`src/rtl/fifo_pkg.sv`:
```
// -----------------------------------------------------------------------------
// fifo_pkg
// Helpers shared by the fifo_lvl slice:
//   ptr_inc  - wrap-around pointer increment that works for any depth
//   fifo_cap - total capacity (array entries plus optional output flop)
//   fifo_cw  - width of an occupancy count able to hold 0..cap
// -----------------------------------------------------------------------------
package fifo_pkg;

    // Explicit compare against depth-1 rather than relying on natural
    // overflow, so non-power-of-two depths wrap correctly.
    function automatic int unsigned ptr_inc(input int unsigned ptr,
                                            input int unsigned depth);
        return (ptr == depth - 32'd1) ? 32'd0 : ptr + 32'd1;
    endfunction

    function automatic int fifo_cap(input int depth, input int out_reg);
        return depth + ((out_reg != 0) ? 1 : 0);
    endfunction

    function automatic int fifo_cw(input int cap);
        return $clog2(cap + 1);
    endfunction

endpackage

```
`src/rtl/fifo_lvl_if.sv`:
```
// -----------------------------------------------------------------------------
// fifo_lvl_if
// Streaming handshake bundle for fifo_lvl: write side (data_in/_val/_rdy) and
// read side (data_out/_val/_rdy).
//   slave  - the FIFO's view (accepts writes, presents reads)
//   master - the surrounding logic's view (producer and consumer)
// -----------------------------------------------------------------------------
interface fifo_lvl_if #(
    parameter int WIDTH = 32
);
    logic [WIDTH-1:0] data_in;
    logic             data_in_val;
    logic             data_in_rdy;
    logic [WIDTH-1:0] data_out;
    logic             data_out_val;
    logic             data_out_rdy;

    modport slave (
        input  data_in, data_in_val, data_out_rdy,
        output data_in_rdy, data_out, data_out_val
    );

    modport master (
        output data_in, data_in_val, data_out_rdy,
        input  data_in_rdy, data_out, data_out_val
    );
endinterface

```
`src/rtl/fifo_out_reg.sv`:
```
// -----------------------------------------------------------------------------
// fifo_out_reg
// Registered output stage of fifo_lvl (used when OUT_REG=1).
// Ports:
//   clk, reset  - clock, synchronous active-high reset
//   flush       - invalidate the stage
//   ld_arr      - load head word from the storage array
//   ld_byp      - load the incoming write word directly (array empty)
//   pop         - consumer takes the current word
//   arr_data    - storage array head word
//   in_data     - write-side data
//   vld, data   - stage contents presented as data_out_val / data_out
// -----------------------------------------------------------------------------
module fifo_out_reg #(
    parameter int WIDTH = 32
) (
    input  logic             clk,
    input  logic             reset,
    input  logic             flush,
    input  logic             ld_arr,
    input  logic             ld_byp,
    input  logic             pop,
    input  logic [WIDTH-1:0] arr_data,
    input  logic [WIDTH-1:0] in_data,
    output logic             vld,
    output logic [WIDTH-1:0] data
);

    // A load always wins over a pop: the caller only loads when the stage is
    // empty or being emptied this cycle.
    always_ff @(posedge clk) begin
        if (reset || flush) begin
            vld <= 1'b0;
        end else if (ld_arr || ld_byp) begin
            vld <= 1'b1;
        end else if (pop) begin
            vld <= 1'b0;
        end
    end

    // Data only changes on a load, so it holds while stalled.
    always_ff @(posedge clk) begin
        if (ld_arr) begin
            data <= arr_data;
        end else if (ld_byp) begin
            data <= in_data;
        end
    end

endmodule

```
`src/rtl/fifo_lvl.sv`:
```
// -----------------------------------------------------------------------------
// fifo_lvl
// First-word-fall-through FIFO of any depth with occupancy count, almost
// thresholds, synchronous flush, optional registered output and sticky
// overflow/underflow flags.
// Ports:
//   clk, reset    - clock, synchronous active-high reset
//   flush         - synchronous discard of all contents
//   bus           - fifo_lvl_if.slave: data_in/_val/_rdy, data_out/_val/_rdy
//   count         - occupancy, includes output flop when OUT_REG=1
//   empty, full   - count==0, count==CAP
//   almost_empty  - count <= AE_THRESH
//   almost_full   - count >= AF_THRESH
//   overflow      - sticky: write attempted while full
//   underflow     - sticky: read attempted while nothing valid
// -----------------------------------------------------------------------------
module fifo_lvl
    import fifo_pkg::*;
#(
    parameter int WIDTH     = 32,
    parameter int DEPTH     = 16,
    parameter int OUT_REG   = 0,
    parameter int AF_THRESH = DEPTH - 2,
    parameter int AE_THRESH = 2
) (
    input  logic                                          clk,
    input  logic                                          reset,
    input  logic                                          flush,
    fifo_lvl_if.slave                                     bus,
    output logic [fifo_cw(fifo_cap(DEPTH, OUT_REG))-1:0]  count,
    output logic                                          empty,
    output logic                                          full,
    output logic                                          almost_empty,
    output logic                                          almost_full,
    output logic                                          overflow,
    output logic                                          underflow
);

    localparam int CAP = fifo_cap(DEPTH, OUT_REG);
    localparam int CW  = fifo_cw(CAP);
    localparam int PW  = $clog2(DEPTH);

    if (DEPTH < 2) begin : g_bad_depth
        $error("fifo_lvl: DEPTH must be at least 2");
    end
    if (AE_THRESH >= CAP) begin : g_bad_ae
        $error("fifo_lvl: AE_THRESH must be below capacity");
    end
    if (AF_THRESH < 1 || AF_THRESH > CAP) begin : g_bad_af
        $error("fifo_lvl: AF_THRESH must be within 1..capacity");
    end

    logic [WIDTH-1:0] mem [DEPTH];
    logic [PW-1:0]    wr_ptr;
    logic [PW-1:0]    rd_ptr;
    logic [CW-1:0]    count_q;

    logic             push;
    logic             pop;
    logic             arr_wr;
    logic             arr_rd;
    logic             out_val;
    logic [WIDTH-1:0] out_data;

    // Flags come straight from the count register, never from the handshake
    // inputs, so ready/valid have no combinational input dependency.
    assign count        = count_q;
    assign empty        = (count_q == '0);
    assign full         = (count_q == CW'(CAP));
    assign almost_empty = (count_q <= CW'(AE_THRESH));
    assign almost_full  = (count_q >= CW'(AF_THRESH));

    assign bus.data_in_rdy  = ~full;
    assign bus.data_out_val = out_val;
    assign bus.data_out     = out_data;

    // Transfers that actually take effect; flush overrides both.
    assign push = bus.data_in_val  & ~full   & ~flush;
    assign pop  = bus.data_out_rdy & out_val & ~flush;

    if (OUT_REG == 0) begin : g_comb_out
        assign out_val  = ~empty;
        assign out_data = mem[rd_ptr];
        assign arr_wr   = push;
        assign arr_rd   = pop;
    end else begin : g_reg_out
        logic arr_empty;
        logic stage_free;
        logic ld_arr;
        logic ld_byp;

        // The output flop is only ever empty when the array is also empty,
        // so array occupancy is count minus the flop's valid bit.
        assign arr_empty  = (count_q == CW'(out_val));
        assign stage_free = ~out_val | pop;
        assign ld_arr     = stage_free & ~arr_empty & ~flush;
        // Nothing queued ahead: the write goes straight to the output flop.
        assign ld_byp     = stage_free & arr_empty & push;
        assign arr_rd     = ld_arr;
        assign arr_wr     = push & ~ld_byp;

        fifo_out_reg #(
            .WIDTH (WIDTH)
        ) u_out_reg (
            .clk      (clk),
            .reset    (reset),
            .flush    (flush),
            .ld_arr   (ld_arr),
            .ld_byp   (ld_byp),
            .pop      (pop),
            .arr_data (mem[rd_ptr]),
            .in_data  (bus.data_in),
            .vld      (out_val),
            .data     (out_data)
        );
    end

    // Storage array: contents are never reset.
    always_ff @(posedge clk) begin
        if (arr_wr && !reset) begin
            mem[wr_ptr] <= bus.data_in;
        end
    end

    // Pointers and occupancy
    always_ff @(posedge clk) begin
        if (reset || flush) begin
            wr_ptr  <= '0;
            rd_ptr  <= '0;
            count_q <= '0;
        end else begin
            if (arr_wr) begin
                wr_ptr <= PW'(ptr_inc(32'(wr_ptr), DEPTH));
            end
            if (arr_rd) begin
                rd_ptr <= PW'(ptr_inc(32'(rd_ptr), DEPTH));
            end
            case ({push, pop})
                2'b10:   count_q <= count_q + CW'(1);
                2'b01:   count_q <= count_q - CW'(1);
                default: count_q <= count_q;
            endcase
        end
    end

    // Sticky protocol error flags; only reset clears them.
    always_ff @(posedge clk) begin
        if (reset) begin
            overflow  <= 1'b0;
            underflow <= 1'b0;
        end else begin
            if (bus.data_in_val && full) begin
                overflow <= 1'b1;
            end
            if (bus.data_out_rdy && !out_val) begin
                underflow <= 1'b1;
            end
        end
    end

endmodule
```
`src/flat_wrapper.sv`:
```
// flat-port wrapper written by rule: the top's interface ports become plain ports
module fifo_lvl_flat import fifo_pkg::*;
#(
    parameter int WIDTH     = 32,
    parameter int DEPTH     = 16,
    parameter int OUT_REG   = 0,
    parameter int AF_THRESH = DEPTH - 2,
    parameter int AE_THRESH = 2
)
  (clk, reset, flush, count, empty, full, almost_empty, almost_full, overflow, underflow, bus_data_in, bus_data_in_val, bus_data_out_rdy, bus_data_in_rdy, bus_data_out, bus_data_out_val);
  fifo_lvl_if #(.WIDTH(WIDTH)) bus_i ();
  input  logic clk;
  input  logic reset;
  input  logic flush;
  output logic [fifo_cw(fifo_cap(DEPTH, OUT_REG))-1:0] count;
  output logic empty;
  output logic full;
  output logic almost_empty;
  output logic almost_full;
  output logic overflow;
  output logic underflow;
  input wire logic [$bits(bus_i.data_in)-1:0] bus_data_in;
  input wire logic [$bits(bus_i.data_in_val)-1:0] bus_data_in_val;
  input wire logic [$bits(bus_i.data_out_rdy)-1:0] bus_data_out_rdy;
  output wire logic [$bits(bus_i.data_in_rdy)-1:0] bus_data_in_rdy;
  output wire logic [$bits(bus_i.data_out)-1:0] bus_data_out;
  output wire logic [$bits(bus_i.data_out_val)-1:0] bus_data_out_val;
  assign bus_i.data_in = bus_data_in;
  assign bus_i.data_in_val = bus_data_in_val;
  assign bus_i.data_out_rdy = bus_data_out_rdy;
  assign bus_data_in_rdy = bus_i.data_in_rdy;
  assign bus_data_out = bus_i.data_out;
  assign bus_data_out_val = bus_i.data_out_val;
  fifo_lvl #(.WIDTH(WIDTH), .DEPTH(DEPTH), .OUT_REG(OUT_REG), .AF_THRESH(AF_THRESH), .AE_THRESH(AE_THRESH)) u_core (.clk(clk), .reset(reset), .flush(flush), .bus(bus_i), .count(count), .empty(empty), .full(full), .almost_empty(almost_empty), .almost_full(almost_full), .overflow(overflow), .underflow(underflow));
endmodule
```
`config.mk`:
```
export PLATFORM = ihp-sg13g2
export DESIGN_NAME = fifo_lvl_flat
export DESIGN_NICKNAME = d
export VERILOG_FILES = /design/src/rtl/fifo_pkg.sv /design/src/rtl/fifo_lvl_if.sv /design/src/rtl/fifo_out_reg.sv /design/src/rtl/fifo_lvl.sv /design/src/flat_wrapper.sv
export SDC_FILE = /design/constraint.sdc
export NUM_CORES = 1
export LEC_CHECK = 0
export ABC_AREA = 1
export BUFFER_PORTS_ARGS = -buffer_cell sg13g2_buf_1
export CAP_MARGIN = 25
export CORE_ASPECT_RATIO = 0.75
export CORE_MARGIN = 20
export CORE_UTILIZATION = 40
export DETAILED_ROUTE_END_ITERATION = 7
export GPL_ROUTABILITY_DRIVEN = 0
export GPL_TIMING_DRIVEN = 0
export PLACE_DENSITY = 0.62
export SLEW_MARGIN = 20
export SYNTH_ARGS = -nofsm -noshare
export SYNTH_HDL_FRONTEND = slang
export SYNTH_SLANG_ARGS = --single-unit
export TNS_END_PERCENT = 10
```
`constraint.sdc`:
```
create_clock -name clk -period 2.25 [get_ports clk]
set_clock_uncertainty 0.15 [all_clocks]
set_input_delay 0.1125 -clock clk [delete_from_list [all_inputs] [get_ports clk]]
set_output_delay 0.1125 -clock clk [all_outputs]
set_load 0.1 [all_outputs]
```
# Yosys cells after proc, flatten, opt, wreduce, memory -nomap -nowiden
# Memories as Yosys holds them, arrays and structs flattened. A register that Yosys moved wholly into a read port is not among the register bits.
# Index checks and enable logic that the tools add are counted.
dict set report totals {
  register_bits 15
  ram_bits 512
  inputBits 37
  out_inout_bits 45
  wordCells 38
  memories 1
}
dict set report op_classes {
  addsub 4
  n_lt_le_gt_ge 2
  eq_ne 5
  mux 7
  bitwise 7
  reduce_logical 7
}
# memory words width read_ports rd_ports_with_merged_regs write_ports line
set mem_list {}
lappend mem_list {u_core.mem 16 32 1 1 1 fifo_lvl.sv:53} ;# logic [WIDTH-1:0] mem [DEPTH];
# cell count
set op_table {}
lappend op_table {{two-way mux 4 bit} 4}
lappend op_table {{one-hot mux 5 bit (2 select lines)} 1}
lappend op_table {{adder 4 x 1 -> 4 bit (second input constant)} 2}
lappend op_table {{== test 4 bit (second input constant)} 2}
lappend op_table {{adder 5 x 1 -> 5 bit (second input constant)} 1}
lappend op_table {{== test 5 bit (second input constant)} 1}
lappend op_table {{>= comparator 5 x 4 -> 1 bit (second input constant)} 1}
lappend op_table {{<= comparator 5 x 2 -> 1 bit (second input constant)} 1}
lappend op_table {{logical NOT 5 bit} 1}
lappend op_table {{subtractor 5 x 1 -> 5 bit (second input constant)} 1}
lappend op_table {{AND 1 bit} 4}
lappend op_table {{logical AND 1 bit} 3}
lappend op_table {{NOT 1 bit} 3}
lappend op_table {{== test 2 x 1 -> 1 bit (second input constant)} 1}
lappend op_table {{== test 2 bit (second input constant)} 1}
lappend op_table {{two-way mux 1 bit} 2}
lappend op_table {{nonzero test 2 bit} 1}
lappend op_table {{logical NOT 1 bit} 1}
lappend op_table {{logical OR 1 bit} 1}

# Logic depth before layout (Yosys ltp)
# Gate-level depths: netlist of run 1.
dict set report logic_depth {
  ltp_word 7
  mapped_depth 15
  depth_no_buf 13
}

# Worst setup path after synthesis of run 1
# Ideal clock, no wire load.
dict set report synth_timing {
  kind {register -> register}
  from {register u_core.count_q[3], in the netlist u_core.count[3]}
  to {memory u_core.mem[7][30]}
  setup_ns 0.126
  arrival_ns 1.779
  required_time_ns 1.974
  slack_ns 0.195
  path_stages_with_launch 16
  path_buffers 4
  period_less_slack_ns 2.055
  path_cell_list {dfrbpq_1 buf_8 nor2_2 nand3_1 buf_4 nand2_2 nor2_2 nand2_2 nor2_2 inv_4 nor2_2 nand2_2 buf_16 buf_16 nand2_1 o21ai_1}
}
dict set report synth_between {
  elab_chain_cells 7
}
# item line
set synth_lines {}
lappend synth_lines {{start: declaration} fifo_lvl.sv:56} ;# logic [CW-1:0] count_q;
lappend synth_lines {{start signal: assignment} fifo_lvl.sv:139} ;# 2'b10: count_q <= count_q + CW'(1);
lappend synth_lines {{start signal: assignment} fifo_lvl.sv:140} ;# 2'b01: count_q <= count_q - CW'(1);
lappend synth_lines {{start signal: assignment} fifo_lvl.sv:141} ;# default: count_q <= count_q;
lappend synth_lines {{== test 5 bit} fifo_lvl.sv:69} ;# assign full = (count_q == CW'(CAP));
lappend synth_lines {{NOT 1 bit} n/a}
lappend synth_lines {{named net bus_data_in_rdy} flat_wrapper.sv:25} ;# output wire logic [$bits(bus_i.data_in_rdy)-1:0] bus_data_in_rdy;
lappend synth_lines {{AND 1 bit (2 in series)} fifo_lvl.sv:78} ;# assign push = bus.data_in_val & ~full & ~flush;
lappend synth_lines {{logical AND 1 bit} fifo_lvl.sv:120} ;# if (arr_wr && !reset) begin
lappend synth_lines {{two-way mux 1 bit} fifo_lvl.sv:120}
lappend synth_lines {{two-way mux 1 bit (not written as such)} fifo_lvl.sv:121} ;# mem[wr_ptr] <= bus.data_in;
lappend synth_lines {{end: declaration} fifo_lvl.sv:53}
# The timed path passes the listed nets, and every way through them passes these cells.

==> flow_summary.ini, run 1 <==
[power_and_ir_drop]
pwr-share-comb = 0.060
p_sw_mw = 4.296
p_clk_frac = 0.394
seqPwrFrac = 0.545
power_density_mw_per_mm2 = 397.2
p_int_mw = 19.80
ir_drop_mv = 17.49
leakagePower_nw = 3817
p_total_mw = 24.10
switching_share = 0.1783

[die]
fp.coreArea_mm2 = 0.1153
row_count = 77
start_util = 0.4086
die_h_um = 337.2
io_pins = 82
fp.dieW_um = 436.2
tapCellCount = 0
dieArea_mm2 = 0.1471

[worst_hold_path]
min_path_type = input pin to flop
hold_start = bus_data_in[3]

[sta]
rsz0062_at_grt = yes
drv_fanout = 1
fin_tns_setup_ns = 0
fin_crit_ns = 2.225
period_share = 0.9890
finalHoldWorstSlack_ns = 0.08628
slew_violations = 0
slew-limit-headroom = 0.8246
setup_violations = 0
tightest_slew_ns = 0.4398
finalHoldViolCount = 0
max_freq_mhz = 449.4

[global_route]
grtUsageTotal = 0.1511
overflow = 0
grt_first_pass_wirelength_um = 230600
grt_pass1_vias = 24294
grt_max_degree = 17
antenna_found_initial = 0

[drt]
num_vias = 24930
postRouteAntennaNets = 0
wirelength_um = 174000
viasPerCell = 6.323
drt_iter0_markers = 2052
drc = 0
post_drt_wl_per_cell_um = 44.12
first_pass_iters = 5

[setup_path]
r2r_start = u_core.count[3]
start_kind = flop
endpoint_kind = output pin
crit_fanout = 8
crit_arrival_ns = 1.96
crit_type = flop to output pin
required_ns = 1.99

[clocking]
clkLatencyLatePin_ns = 0.33
cts_sinks = 531
cts_max_level = 4
cts.path.max_buffers = 3
cts.clk_slew.worst_paths_ns = 0.03
cts_buffers = 84
cts-root-buf = buf_16
cts_tree = done

[layout]
design_area_mm2 = 0.06066
syn_to_final_growth_pct = 28.81
fin_cells = 3943
antenna_cells = 0
nets = 3968
drive_gt1_frac = 0.1225

[flow_run]
cap_violations = 0

[synthesis]
synth-seq-cells = 531
synth_cell_types = 25
yosys_warnings = 1
syn_area_per_cell_um2 = 15.96
synthesis.area_mm2 = 0.04709
syn_inst = 2950
yosysSeqAreaShare = 0.5524

[placed_design]
place_area_mm2 = 0.05331
portBuffers = 79
dp_cells = 3806
hpwlAfterDp_um = 136900

[outcome]
status = complete, but fails checks
violations = max-fanout violations
[layout by cell type (no fill, tap or decap)]
cell           instances
a21oi_1              199
nand2b_1              34
nor2b_1                3
dlygate4sd3_1         38
a22oi_1               21
xnor2_1                2
buf_1                233
nor2_2                 8
nand2_2                9
dfrbpq_1             528
inv_4                  2
nor2_1                29
tiehi                531
nor3_1                 6
buf_8                104
and2_1                18
a21oi_2                2
inv_2                  3
nor3_2                 1
nor2b_2                1
inv_1                210
buf_2                101
nand2_1              680
o21ai_1              714
buf_4                123
nand3_1              214
buf_16               126
dfrbpq_2               3
[worst paths after layout]
check	endpoint	slack, ns	depth (start not counted)
max	bus_data_out[31]	0.02	7
min	u_core.mem[14][3]	0.09	3
max reg2reg	u_core.mem[13][2]	0.07	14
min reg2reg	u_core.mem[11][9]	0.13	2
[state kept, by name, indices dropped and copies added (netlist names), named ones only]
name and cells:
u_core.mem 512, u_core.count 5, u_core.rd_ptr 4, u_core.overflow 1
u_core.underflow 1, u_core.wr_ptr 4
[Yosys cell counts, drive strengths merged]
master / number / area (um^2)
a21oi: 201 / 1823
a22oi: 21 / 227.8
and2: 18 / 163.3
buf: 262 / 3491
dfrbpq: 531 / 26010
inv: 215 / 1178
nand2: 689 / 5026
nand2b: 34 / 308.4
nand3: 214 / 1941
nor2: 37 / 297.6
nor2b: 4 / 39.92
nor3: 7 / 70.76
o21ai: 714 / 6477
tiehi: 1 / 7.258
xnor2: 2 / 29.03
[metrics by stage]
step | setup WS [ns] | util
2_1_floorplan | 0.1946 | -
3_3_place_gp | -0.6584 | 0.4469
3_5_place_dp | -1.087 | 0.4625
4_1_cts | -0.03411 | 0.5217
5_1_grt | -0.06355 | 0.5263
6_report | 0.02464 | 0.5263
[metal layers]
layer	routed length [um]	GRT usage	vias to the layer above
Metal1	-	-	11634
Metal2	62750	0.2779	11559
Metal3	86640	0.2786	1435
Metal4	15140	0.02052	302
Metal5	9441	0.02509	-
[power groups by stage]
stage          registers (mW)  clock network, mW  logic (mW)
3_3_place_gp             13.2                  0        1.18
6_report                 13.1               9.50        1.45
5_1_grt                  13.1               9.78        1.55
4_1_cts                  13.1               9.42        1.41
2_1_floorplan            13.2                  0       0.859
3_5_place_dp             13.2                  0        1.22
[cells by family after synthesis]
group	share of synthesized area
other cells	0.0001541
flops	0.5524
xor+xnor	0.0006164
buf+inv	0.09913
simple gates	0.1666
compound gates	0.1811
[worst max-delay path, stage by stage, from the launching register on]
cell      delay [ns]
dfrbpq_1        0.17
buf_1           0.12
inv_1           0.14
buf_1           0.27
buf_2           0.29
a22oi_1         0.19
o21ai_1         0.27
buf_8           0.18
[area by class of cell]
type	count	area, um^2
plain buffers	257	3901
multi-input cells	1941	16420
clock buffers	98	4445
repair buffers	370	4835
tie cells	531	3854
fillers	6406	54600
inverters	215	1187
flip-flops and latches	531	26020
[timing repair]
item	CTS	global route
setup buffers	0	4
hold endpoints to repair	185	0
hold buffers	38	0
setup endpoints to repair	134	302
gates resized for setup	405	100
pin swaps	13	24
(Power assumes the default switching activity.)
==> run 2, diff against run 1 <==
==> constraint.sdc (replaced) <==
create_clock -name clk -period 2.25 [get_ports clk]
set_clock_uncertainty 0.15 [all_clocks]
set_input_delay 0.225 -clock clk [delete_from_list [all_inputs] [get_ports clk]]
set_output_delay 0.225 -clock clk [all_outputs]
set_load 0.1 [all_outputs]
==> run 2 against run 1 <==
Effect of this change:
- the run still ends with max-fanout violations unresolved
- sequential cell count unchanged
- die area is the same
- via count up 0.16%
- largest cell class unchanged
- hold slack worse by 0.023 ns
- count of clock-buffer cells in the layout unchanged
- total power barely moved
- setup slack lost 0.018 ns
- critical endpoint unchanged
- first-iteration DRC count up 1.2%
- wire length is 0.84% higher
- combinational power is essentially flat
- critical path type unchanged
==> flow_summary.ini, run 2 (synthesis gave the netlist of run 1 again) <==
[setup_path]
crit_family = buffers and inverters
crit_slowest_cell = o21ai_1
worstRegToRegCells = 12
reg2reg_slack_ns = 0.03
cpPeakStageDelay_ns = 0.28
endpoint_kind = output pin
r2r_start = u_core.count[0]
worst-path-buf-inv = 5
start_kind = flop
crit_type = flop to output pin
regToRegEndpoint = u_core.mem[12][5]
crit_arrival_ns = 1.87
crit_path_cell_trace = buf_1, inv_1, buf_2, buf_2, a22oi_1, o21ai_1, buf_8
crit_top_cell = buf_2
required_ns = 1.88
crit_fanout = 8

[worst_hold_path]
hold_start = flush
whs_path_depth = 4
hold_end = u_core.wr_ptr[0]
min_path_type = input pin to flop

[global_route]
grt_first_pass_wirelength_um = 230200
overflow = 0
antenna_found_initial = 1
grtUsageTotal = 0.1510
grt_pass1_vias = 24190
grt_max_degree = 17

[layout]
drive_gt1_frac = 0.1285
regMostFlops = u_core.mem
largest_reg_flops = 512
mostFrequentLayoutCell = o21ai_1
reg.largest.list = u_core.mem x512, u_core.count x5
final_core_util = 0.5329
syn_to_final_growth_pct = 30.41
design_area_mm2 = 0.06142
final_cell_mix = 714 x o21ai_1, 673 x nand2_1, 531 x tiehi, 528 x dfrbpq_1, 238 x buf_1
nets = 3946

[clocking]
cts.path.max_buffers = 3
clkLatencyLatePin_ns = 0.33
cts_tree = done
cts.clk_slew.worst_paths_ns = 0.03
cts_max_level = 4
cts_sinks = 531
cts-root-buf = buf_16
cts_buffers = 84

[drt]
num_vias = 24971
postRouteAntennaNets = 0
drt_iter0_markers = 2076
wirelength_um = 175400
post_drt_wl_per_cell_um = 44.72
drc = 0
viasPerCell = 6.365
first_pass_iters = 5

[sta]
tightest_slew_ns = 0.4637
period_share = 0.9970
slew-limit-headroom = 0.8151
fin_crit_ns = 2.243
max_freq_mhz = 445.8
slew_violations = 0
setup_violations = 0
rsz0062_at_grt = yes
drv_fanout = 1
finalHoldViolCount = 0
finalHoldWorstSlack_ns = 0.06338

[outcome]
violations = max-fanout violations
status = complete, but fails checks

[placed_design]
place_area_mm2 = 0.05331
portBuffers = 79
hpwlAfterDp_um = 136900

[die]
fp.coreArea_mm2 = 0.1153
dieArea_mm2 = 0.1471
die_h_um = 337.2
tapCellCount = 0
io_pins = 82
start_util = 0.4086
row_count = 77
fp.dieW_um = 436.2

[power_and_ir_drop]
p_int_mw = 19.80
leakagePower_nw = 3802
switching_share = 0.1786
power_density_mw_per_mm2 = 392.6
seqPwrFrac = 0.545
ir_drop_mv = 18.85
pwr-share-comb = 0.061
p_sw_mw = 4.307
p_clk_frac = 0.394

[flow_run]
cap_violations = 0
==> run 2: cell count changes in the layout (fill, tap and decap cells not counted), sizes merged <==
cell / before / now
antennanp: 0 / 2
buf: 687 / 699
dlygate4sd3: 38 / 4
==> run 2: how the worst max path moves through the flow <==
stage | end | depth (start not counted) | slack, ns
after CTS | bus_data_out[0] | 11 | -0.08
after detailed placement | bus_data_out[24] | 11 | -1.20
after floorplan | u_core.mem[7][30] | 15 | 0.19
after global routing | bus_data_out[11] | 11 | -0.06
after global placement | bus_data_out[24] | 8 | -0.77
final | bus_data_out[31] | 7 | 0.007
==> run 2: area by class of cell <==
class	instances	area (um^2)
Multi-Input combinational cell	1941	16490
Tie cell	531	3854
Timing Repair Buffer	348	5162
Sequential cell	531	26020
Clock buffer	98	4445
Buffer	257	4246
Inverter	215	1194
Antenna cell	2	10.89
Fill cell	6331	53840
==> run 2: per-stage QoR <==
stage	std cells	total power, mW	setup TNS, ns	worst slack, ns
CTS	3905	23.97	-0.4037	-0.08331
detailed placement	3806	14.46	-40.10	-1.200
global placement	3559	14.41	-11.04	-0.7709
finish	3923	24.11	0	0.006835
floorplan	3480	14.09	0	0.1946
global route	3923	24.48	-0.5648	-0.06053
==> run 2: layer usage <==
metal / wire (um) / global-route usage / part of all wire / up-vias
Metal5: 8766 / 0.02435 / 0.050 / -
Metal3: 87770 / 0.2797 / 0.50 / 1567
Metal4: 15440 / 0.02063 / 0.088 / 239
Metal1: - / - / - / 11588
Metal2: 63470 / 0.2766 / 0.36 / 11577
==> run 2: tightest hold or removal path, cell delays in order <==
cell	delay (ns)
buf_1	0.10
nor2_2	0.07
nor2_1	0.06
nor3_1	0.05
==> run 2: power groups by stage <==
stage	Clock (mW)	Combinational (mW)	Sequential, mW
6_report	9.51	1.47	13.1
5_1_grt	9.78	1.56	13.1
4_1_cts	9.42	1.41	13.1
3_5_place_dp	0	1.22	13.2
3_3_place_gp	0	1.18	13.2
2_1_floorplan	0	0.859	13.2
==> run 2: repair_timing <==
action                                  4_1_cts  5_1_grt
endpoints found under the setup margin      134      151
setup buffers                                 1       15
gates resized for setup                     467      145
pin swaps                                    29       40
endpoints found under the hold margin         2        0
hold buffers                                  4        0
==> run 3, diff against run 2 <==
Settings changed: SETUP_SLACK_MARGIN from default to 0.5.
==> run 3 against run 2 <==
Effect of this change:
- the run ends with max-fanout violations, negative setup slack unresolved
- core utilization rose by 6.6 points
- die area did not move
- maximum frequency fell by 6.7%
- sequential power barely moved
- critical path depth rose by 7
- register-to-register slack got worse by 0.13 ns
- critical path type unchanged
- largest cell class unchanged
- largest power group unchanged
==> flow_summary.ini, run 3 (synthesis gave the netlist of run 1 again) <==
[clocking]
cts_sinks = 531
clkLatencyLatePin_ns = 0.34
cts.clk_slew.worst_paths_ns = 0.03
cts.path.max_buffers = 3
cts_buffers = 84
cts-root-buf = buf_16
cts_max_level = 4
cts_tree = done

[global_route]
grt_max_degree = 17
use_metal3 = 0.2731
use_metal4 = 0.02667
grt_first_pass_wirelength_um = 238800
metal2_usage = 0.2968
grt-busiest-layer = Metal2
grt_pass1_vias = 24745
antenna_found_initial = 0
grtUsageTotal = 0.1564
overflow = 0

[drt]
wl_metal4_um = 19610
num_vias = 26569
wirelength_um = 187800
metal3_wirelength_um = 86000
drc = 0
first_pass_iters = 5
postRouteAntennaNets = 0
post_drt_wl_per_cell_um = 46.34
viasPerCell = 6.555
metal2Wirelength_um = 71270
drt_iter0_markers = 2782

[sta]
drv_fanout = 1
slew-limit-headroom = 0.8273
finalHoldWorstSlack_ns = 0.06570
fin_ws_ns = -0.1543
fin_crit_ns = 2.404
tightest_slew_ns = 0.4329
fin_tns_setup_ns = -0.4942
max_freq_mhz = 415.9
period_share = 1.069
slew_violations = 0
rsz0062_at_grt = yes
setup_violations = 7
finalHoldViolCount = 0

[placed_design]
hpwlAfterDp_um = 138700
portBuffers = 79

[worst_hold_path]
hold_end = u_core.mem[0][9]
min_path_type = input pin to flop
whs_path_depth = 3
hold_start = bus_data_in[9]

[flow_run]
cap_violations = 0

[setup_path]
endpoint_kind = output pin
regToRegEndpoint = u_core.wr_ptr[3]
reg2reg_slack_ns = -0.10
crit_type = flop to output pin
r2r_start = u_core.count[1]
crit_fanout = 7
crit_arrival_ns = 2.03
required_ns = 1.88
start_kind = flop
worstRegToRegCells = 27

[layout]
nets = 4078
final_cell_mix = 714 x o21ai_1, 559 x nand2_1, 531 x tiehi, 525 x dfrbpq_1, 298 x buf_16
syn_to_final_growth_pct = 46.54
drive_gt1_frac = 0.1976
largest_reg_flops = 512
antenna_cells = 0
reg.largest.list = u_core.mem x512, u_core.count x5
mostFrequentLayoutCell = o21ai_1
regMostFlops = u_core.mem

[outcome]
violations = max-fanout violations, negative setup slack
status = complete, but fails checks

[die]
start_util = 0.4086
tapCellCount = 0
row_count = 77
dieArea_mm2 = 0.1471
die_h_um = 337.2
fp.coreArea_mm2 = 0.1153
fp.dieW_um = 436.2
io_pins = 82

[power_and_ir_drop]
power_density_mw_per_mm2 = 351.5
leakagePower_nw = 3564
ir_drop_mv = 11.39
run 3: cell count changes in the layout (fill, tap and decap cells not counted), sizes merged:
cell and delta:
dlygate4sd3 +1, buf +131, antennanp -2
run 3: how the worst max path moves through the flow:
stage	startpoint	endpoint	slack, ns	cells past startpoint
after floorplan	u_core.count[3]	u_core.mem[7][30]	0.45	15
after global placement	flop	bus_data_out[2]	-0.26	9
after detailed placement	flop	bus_data_out[11]	-0.90	10
after CTS	flop	bus_data_out[18]	-0.06	11
after global routing	u_core.count[1]	u_core.wr_ptr[3]	-0.22	27
final	flop	bus_data_out[31]	-0.15	14
run 3: worst max-delay path, stage by stage, from the launching register on:
cell and delay, ns:
dfrbpq_2 0.19, inv_2 0.04, buf_8 0.07, buf_16 0.07
buf_16 0.07, buf_16 0.07, buf_16 0.07, buf_16 0.08
buf_8 0.07, buf_8 0.07, nor2_1 0.06, o21ai_1 0.23
a22oi_1 0.11, o21ai_1 0.29, buf_8 0.19
run 3: area by class of cell:
class,count,area [um^2]
Inverter,215,1185
Clock buffer,98,4445
Multi-Input combinational cell,1941,17020
Timing Repair Buffer,475,10390
Sequential cell,531,26020
Fill cell,5604,46250
Tie cell,531,3854
Buffer,262,6098
run 3: timing repair:
item	in CTS	in global routing
hold endpoints to repair	7	0
setup buffers	93	49
pin swaps	152	83
endpoints found under the setup margin	533	523
hold buffers	5	0
resized for setup	786	460
run 3: layer usage:
metal	part of all wire	vias up
Metal1	-	11886
Metal2	0.38	12340
Metal3	0.46	2013
Metal4	0.10	330
Metal5	0.058	-
run 3: power breakdown:
group          switching, mW  internal, mW
clock network           3.22          6.32
registers             0.0875          13.1
logic                   1.10         0.471
run 3: metrics by stage:
stage                     cell area [um^2]  utilization  setup slack [ns]  power (mW)  cells
after detailed placement             53680       0.4658           -0.9048       14.47   3808
after floorplan                      51300            -            0.4539       14.09   3480
after global placement               51880       0.4501           -0.2602       14.42   3559
after CTS                            64380       0.5586          -0.05897       24.05   4004
final                                69010       0.5988           -0.1543       24.26   4053
after global routing                 69010       0.5988           -0.2151       24.61   4053
